<file path="config.mk">
export PLATFORM = asap7
export DESIGN_NAME = chacha_keystream_xor
export DESIGN_NICKNAME = d
export VERILOG_FILES = /design/src/rtl/chacha_pkg.sv /design/src/rtl/chacha_keystream_xor.sv
export SDC_FILE = /design/constraint.sdc
export NUM_CORES = 1
export LEC_CHECK = 0
export ABC_CLOCK_PERIOD_IN_PS = 160
export BUFFER_PORTS_ARGS = -buffer_cell BUFx2_ASAP7_75t_R
export CORE_MARGIN = 1
export CORE_UTILIZATION = 40
export CORNER = BC
export DETAILED_ROUTE_END_ITERATION = 8
export HOLD_SLACK_MARGIN = 3.0
export PLACE_DENSITY_LB_ADDON = 0.15
export SKIP_CTS_REPAIR_TIMING = 1
export SYNTH_ARGS = -nofsm -noshare
export SYNTH_HDL_FRONTEND = slang
export SYNTH_SLANG_ARGS = --single-unit
</file>
<file path="constraint.sdc">
# times in ps, capacitances in fF
create_clock -name clk -period 160 [get_ports clk]
set_input_delay 40 -clock clk [delete_from_list [all_inputs] [get_ports clk]]
set_output_delay 40 -clock clk [all_outputs]
set_load 1 [all_outputs]
</file>
<file path="src/rtl/chacha_pkg.sv">
// Shared definitions for the ChaCha keystream consumer and the quarter holders:
// controller state encoding, block size and the byte-address field layout.
package chacha_pkg;

  localparam int BLOCK_BYTES = 64;
  localparam int ADDR_W      = 6;

  // Controller state encoding.
  localparam logic [1:0] ST_WAIT_BLK = 2'd0;
  localparam logic [1:0] ST_STREAM   = 2'd1;
  localparam logic [1:0] ST_RELEASE  = 2'd2;

  // Byte address layout: [5:4] row, [3:2] column, [1:0] byte within the word.
  localparam int ROW_MSB  = 5;
  localparam int ROW_LSB  = 4;
  localparam int COL_MSB  = 3;
  localparam int COL_LSB  = 2;
  localparam int BYTE_MSB = 1;
  localparam int BYTE_LSB = 0;

  function automatic logic [1:0] addr_row(input logic [ADDR_W-1:0] addr);
    return addr[ROW_MSB:ROW_LSB];
  endfunction

  function automatic logic [1:0] addr_col(input logic [ADDR_W-1:0] addr);
    return addr[COL_MSB:COL_LSB];
  endfunction

  function automatic logic [1:0] addr_byte(input logic [ADDR_W-1:0] addr);
    return addr[BYTE_MSB:BYTE_LSB];
  endfunction

endpackage

</file>
<file path="src/rtl/chacha_keystream_xor.sv">
// Walks the 64 keystream bytes of a held ChaCha block, XORs them onto a
// plaintext byte stream and hands the block back to the core when it is used
// up or the message ends.
//
// Handshake: a byte moves on an interface exactly on a clock edge where both
// its valid and ready are high. in_ready never depends on in_valid;
// out_valid/out_data/out_last hold steady while out_valid && !out_ready.
module chacha_keystream_xor
  import chacha_pkg::ADDR_W;
  import chacha_pkg::ST_WAIT_BLK;
  import chacha_pkg::ST_STREAM;
  import chacha_pkg::ST_RELEASE;
#(
  parameter int BLOCK_BYTES = 64
) (
  input  logic              clk,
  input  logic              rst_n,
  input  logic              blk_valid,
  output logic              blk_done,
  output logic [ADDR_W-1:0] ks_addr,
  input  logic [7:0]        ks_data,
  input  logic              in_valid,
  output logic              in_ready,
  input  logic [7:0]        in_data,
  input  logic              in_last,
  output logic              out_valid,
  input  logic              out_ready,
  output logic [7:0]        out_data,
  output logic              out_last,
  output logic [1:0]        state_dbg
);

  localparam logic [ADDR_W-1:0] LAST_ADDR = ADDR_W'(BLOCK_BYTES - 1);

  logic [1:0] state;
  logic [1:0] state_nxt;
  logic       accept;
  logic       end_of_block;

  // Plaintext is only taken while streaming and when the output slot is free
  // or being drained this cycle.
  assign in_ready     = (state == ST_STREAM) && (!out_valid || out_ready);
  assign accept       = in_valid && in_ready;
  assign end_of_block = (ks_addr == LAST_ADDR) || in_last;

  // Decoded from registered state only, so the pulse is glitch-free.
  assign blk_done  = (state == ST_RELEASE);
  assign state_dbg = state;

  // Next-state logic: wait for a block, stream it, release it for one cycle.
  always_comb begin
    state_nxt = state;
    case (state)
      ST_WAIT_BLK: if (blk_valid) state_nxt = ST_STREAM;
      ST_STREAM:   if (accept && end_of_block) state_nxt = ST_RELEASE;
      ST_RELEASE:  state_nxt = ST_WAIT_BLK;
      default:     state_nxt = ST_WAIT_BLK;
    endcase
  end

  // State register.
  always_ff @(posedge clk) begin
    if (!rst_n) begin
      state <= ST_WAIT_BLK;
    end else begin
      state <= state_nxt;
    end
  end

  // Keystream byte address: advances per accepted byte, rewinds on release so
  // every message starts at byte 0 of a fresh block.
  always_ff @(posedge clk) begin
    if (!rst_n) begin
      ks_addr <= '0;
    end else if (state == ST_RELEASE) begin
      ks_addr <= '0;
    end else if (accept) begin
      ks_addr <= ks_addr + ADDR_W'(1);
    end
  end

  // Output register: loads on accept, empties on drain, holds while stalled.
  always_ff @(posedge clk) begin
    if (!rst_n) begin
      out_valid <= 1'b0;
      out_data  <= 8'h00;
      out_last  <= 1'b0;
    end else if (accept) begin
      out_valid <= 1'b1;
      out_data  <= in_data ^ ks_data;
      out_last  <= in_last;
    end else if (out_ready) begin
      out_valid <= 1'b0;
    end
  end

endmodule

</file>
# Word-level counts from Yosys, hierarchy flattened

Cells that the tools add are included.

Add/sub/neg operators: 1
Equal/unequal tests: 5
Multiplexer cells: 5
Bitwise gates (word level): 2
Reduce and logical (&&, ||, !) cells: 10

Operator list:

| cell                                                   | count |
|---|---|
| XOR 8 bit                                              | 1 |
| adder 6 x 1 -> 6 bit (second input constant)           | 1 |
| == test 6 bit (second input constant)                  | 1 |
| two-way mux 2 bit                                      | 2 |
| case mux 2 bit (2 select lines)                        | 1 |
| logical AND 1 bit                                      | 3 |
| == test 2 x 1 -> 1 bit (second input constant)         | 1 |
| == test 2 bit (second input constant)                  | 1 |
| logical NOT 2 bit                                      | 1 |
| logical OR 1 bit                                       | 2 |
| two-way mux 1 bit                                      | 2 |
| inequality test 2 x 1 -> 1 bit (second input constant) | 1 |
| inequality test 2 bit (second input constant)          | 1 |
| AND reduction 2 bit                                    | 1 |
| nonzero test 2 bit                                     | 1 |
| OR reduction 2 bit                                     | 1 |
| logical NOT 1 bit                                      | 1 |
| NOT 1 bit                                              | 1 |

Register bits: 18
Output and inout port bits: 20
Word-level logic and storage cells: 28

# Logic depth before layout (Yosys ltp)

Depth in word-level cells: 7
Gate-level depth with buffers: 5

# Worst setup path before layout

OpenSTA, ideal clock, no wires.

Kind: register to register
Start: register out_valid
End: register state[1], in the netlist state_dbg[1]
Setup time: 15.2 ps
Arrival: 151.6 ps
Path slack: -6.8 ps
Cell stages (with the launch flop): 5
Period minus slack after synthesis: 166.8 ps
Cells stage by stage: DFFHQNx1 OA21x2 AND5x2 AND4x2 OA211x2

Word-level cells in the longest chain between the ends: 7

Ends and longest elaborated chain:

| what                                     | RTL line                   | RTL |
|---|---|---|
| start, declared                          | chacha_keystream_xor.sv:26 | `output logic out_valid,` |
| start signal, assigned                   | chacha_keystream_xor.sv:85 | `out_valid <= 1'b0;` |
| start signal, assigned                   | chacha_keystream_xor.sv:89 | `out_valid <= 1'b1;` |
| start signal, assigned                   | chacha_keystream_xor.sv:93 | `out_valid <= 1'b0;` |
| logical NOT 1 bit                        | chacha_keystream_xor.sv:42 | `assign in_ready = (state == ST_STREAM) && (!out_valid \|\| out_ready);` |
| logical OR 1 bit                         | chacha_keystream_xor.sv:42 |  |
| logical AND 1 bit                        | chacha_keystream_xor.sv:42 |  |
| logical AND 1 bit                        | chacha_keystream_xor.sv:43 | `assign accept = in_valid && in_ready;` |
| logical AND 1 bit                        | chacha_keystream_xor.sv:55 | `ST_STREAM: if (accept && end_of_block) state_nxt = ST_RELEASE;` |
| inequality test 2 x 1 -> 1 bit (no line) | n/a                        |  |
| AND reduction 2 bit (no line)            | n/a                        |  |
| end signal, assigned                     | chacha_keystream_xor.sv:66 | `state <= state_nxt;` |
| end, declared                            | chacha_keystream_xor.sv:35 | `logic [1:0] state;` |

No other way between the ends.
A chain may end at the register's enable or synchronous reset.

# Worst setup path in the final report

Start: register state[1], in the netlist state_dbg[1]
End: output blk_done

Word-level cells in the longest chain between the ends: 1

Ends and longest elaborated chain:

| what          | RTL line                   | RTL |
|---|---|---|
| == test 2 bit | chacha_keystream_xor.sv:47 | `assign blk_done = (state == ST_RELEASE);` |
| end, declared | chacha_keystream_xor.sv:19 | `output logic blk_done,` |

No other way between the ends.

==> impl_metrics.ini <==
[synthesis]
yosysWarningCount = 1
synth_cell_type_count = 22
synth_ff_type = DFFHQNx1
syn_area_sq_um = 13.18
synth_seq_cells = 18
yosysSeqAreaShare_pct = 39.82
synth_fp_nets = 123
syn_inst = 101
syn_avg_cell_area_sq_um = 0.1305
async_reset_ff_share_pct = 0

[worst_setup_path]
worst_setup_path_start_kind = flip-flop
max_stage_delay_ps = 53
cpMaxStageDelayCell = DFFHQNx2
path_max_fanout = 5
endpoint_kind = output pin
critPathKind = flip-flop to output pin
cp_top_family = flip-flops
crit_buf_inv = 3
path_cells = INVx2 > BUFx6f > AND2x4 > BUFx6f
crit_top_cell = BUFx6f
worst_ep_required_time_ps = 120
arrival_ps = 135

[routing]
drt_pass1_iterations = 2
avgViaCountPerCell = 5.405
ant_nets = 0
drtIter0Drc = 14
vias = 1054
wirelength_microns = 265
routedWlPerCell_microns = 1.359
drc = 0

[die]
rows = 20
core_region_area_sq_um = 30.62
io_pins = 42
dieWidth_microns = 7.740
initial_utilization_pct = 43.05
die_area_sq_um = 59.91
die_height_microns = 7.740

[power]
power.density_nw_per_um2 = 19010
ir_worst_vdd_uv = 10330
total_leakage_power_uw = 0.01315

[global_route]
grt_pass1_wl_microns = 414
grt_util_all_layers_pct = 5.418
grt_pass1_vias = 999
grt_overflow = 0
grt_start_max_net_pins = 13

[placement]
gp_congestion = 0.4932
io_buffers = 41
pre_cts_ws_ps = -8.481
dp_hpwl_microns = 219.4

[finish]
areaGrowthSynthToFinish_pct = 44.36
antenna_cells = 0
final_core_util_pct = 62.14
drive_gt1_share_pct = 61.29
fin_nets = 179

[clocking]
numCtsBuffers = 3
cts_root_buf = BUFx2
cts_max_level = 1
cts_tree = built
clock_latency_ps = 32
clock_path_buffers = 2
clk_pin_slew_ps = 21
cts_sinks = 18

[timing]
max_slew_margin_pct = 89.20
fin_tns_setup_ps = -32.16
worstMarginPinSlew_ps = 34.56
fin_worst_skew_ps = 2.158
max_freq_mhz = 5721
finalHoldViolCount = 0
finalMaxSlewViolations = 0
timing.final.crit_share_pct = 109.2
finalSetupViolCount = 3
rsz0062_at_grt = yes
min_period_ps = 174.8
layout_setup_ws_ps = -14.79

[status]
status = finished with violations
violations = negative setup slack

[min_path]
hold_path_class = input pin to flip-flop

[job]
max-cap-violations = 0
==> sequential cells by signal, indices dropped and copies added (netlist names) <==
register and flops:
ks_addr 6, out_data 8, out_last 1, out_valid 1, state_dbg 2
==> logic make-up after synthesis <==
kind of cell / after synthesis / share of synthesized area [%]
buffers and inverters: 24 / 9.071
AOI/OAI and AO/OA: 22 / 19.03
and+or+nand+nor: 28 / 21.13
DFF: 18 / 39.82
xor gates and xnor gates: 9 / 10.95
==> cells in the mapped netlist (all sizes together), types with 2 or more instances <==
master	n	area, sq um
NAND2	8	0.6998
OAI21	2	0.2333
OA211	10	1.166
XNOR2	9	1.443
BUF	3	0.2333
INV	21	0.9623
OR4	3	0.3062
AND3	4	0.3499
AND2	5	0.4374
AO21	3	0.2624
AND5	2	0.4082
OR3	2	0.1750
OA21	6	0.6124
DFFHQN	18	5.249
==> worst paths after layout <==
kind | startpoint | endpoint | slack, ps | depth (start not counted)
setup / recovery | state_dbg[1] | blk_done | -15 | 4
hold / removal | blk_valid | state_dbg[0] | 26 | 4
setup reg to reg | state_dbg[1] | state_dbg[1] | 6 | 4
hold reg to reg | out_data[1] | out_data[1] | 52 | 2
==> power breakdown <==
group	leakage [uW]	switching [uW]	internal, uW	total [uW]
Combinational	0.0100	39.2	60.2	99.4
Clock	0.000130	49.3	25.7	74.9
Sequential	0.00299	4.07	183	187
Total	0.0132	92.5	269	362
==> worst reg2reg max path, delay by kind of cell (launching register included) <==
kind | cells | stage delay, ps
and+or+nand+nor | 2 | 60
buffers and inverters | 1 | 17
DFF | 1 | 52
AOI/OAI and AO/OA | 1 | 20
==> routing by layer <==
layer	wire length (microns)	vias up	track usage (%)	share of wire, %
M4	32	21	3.153	12
M6	0	0	0	0
M3	113	66	9.851	43
M7	0	-	0	0
M1	-	443	-	-
M2	104	524	11.62	39
M5	15	0	2.146	5.7
==> metrics by stage <==
step           instance area, sq um  hold slack [ps]  total power (uW)  std cells
4_1_cts                       18.57            25.61             359.4        193
3_3_place_gp                  18.36            51.32             288.7        190
5_1_grt                       19.03            26.33             371.5        195
2_1_floorplan                 13.24            50.31             251.1        101
3_5_place_dp                  18.36            51.08             289.5        190
6_report                      19.03            26.23             361.7        195
==> area by class of cell <==
class	instances	area (sq um)
clock buffers	3	0.2187
fillers	168	11.59
inverters	21	0.9623
multi-input cells	59	6.853
flip-flops and latches	18	5.263
well taps	40	1.166
repair buffers	54	4.564
==> placed cells by master (no fill, tap or decap), drive strengths merged <==
cell type and n:
OR3 2, OR5 1, BUF 57, NOR2 1, AND3 4, OR2 1, AND4 1, AND2 5
AO31 1, INV 21, OAI21 2, DFFHQN 18, OA21 6, NAND2 8, XNOR2 9, OA211 10
AND5 2, OR4 3, AO21 3
Note: power is estimated with default switching activity, not from simulation.
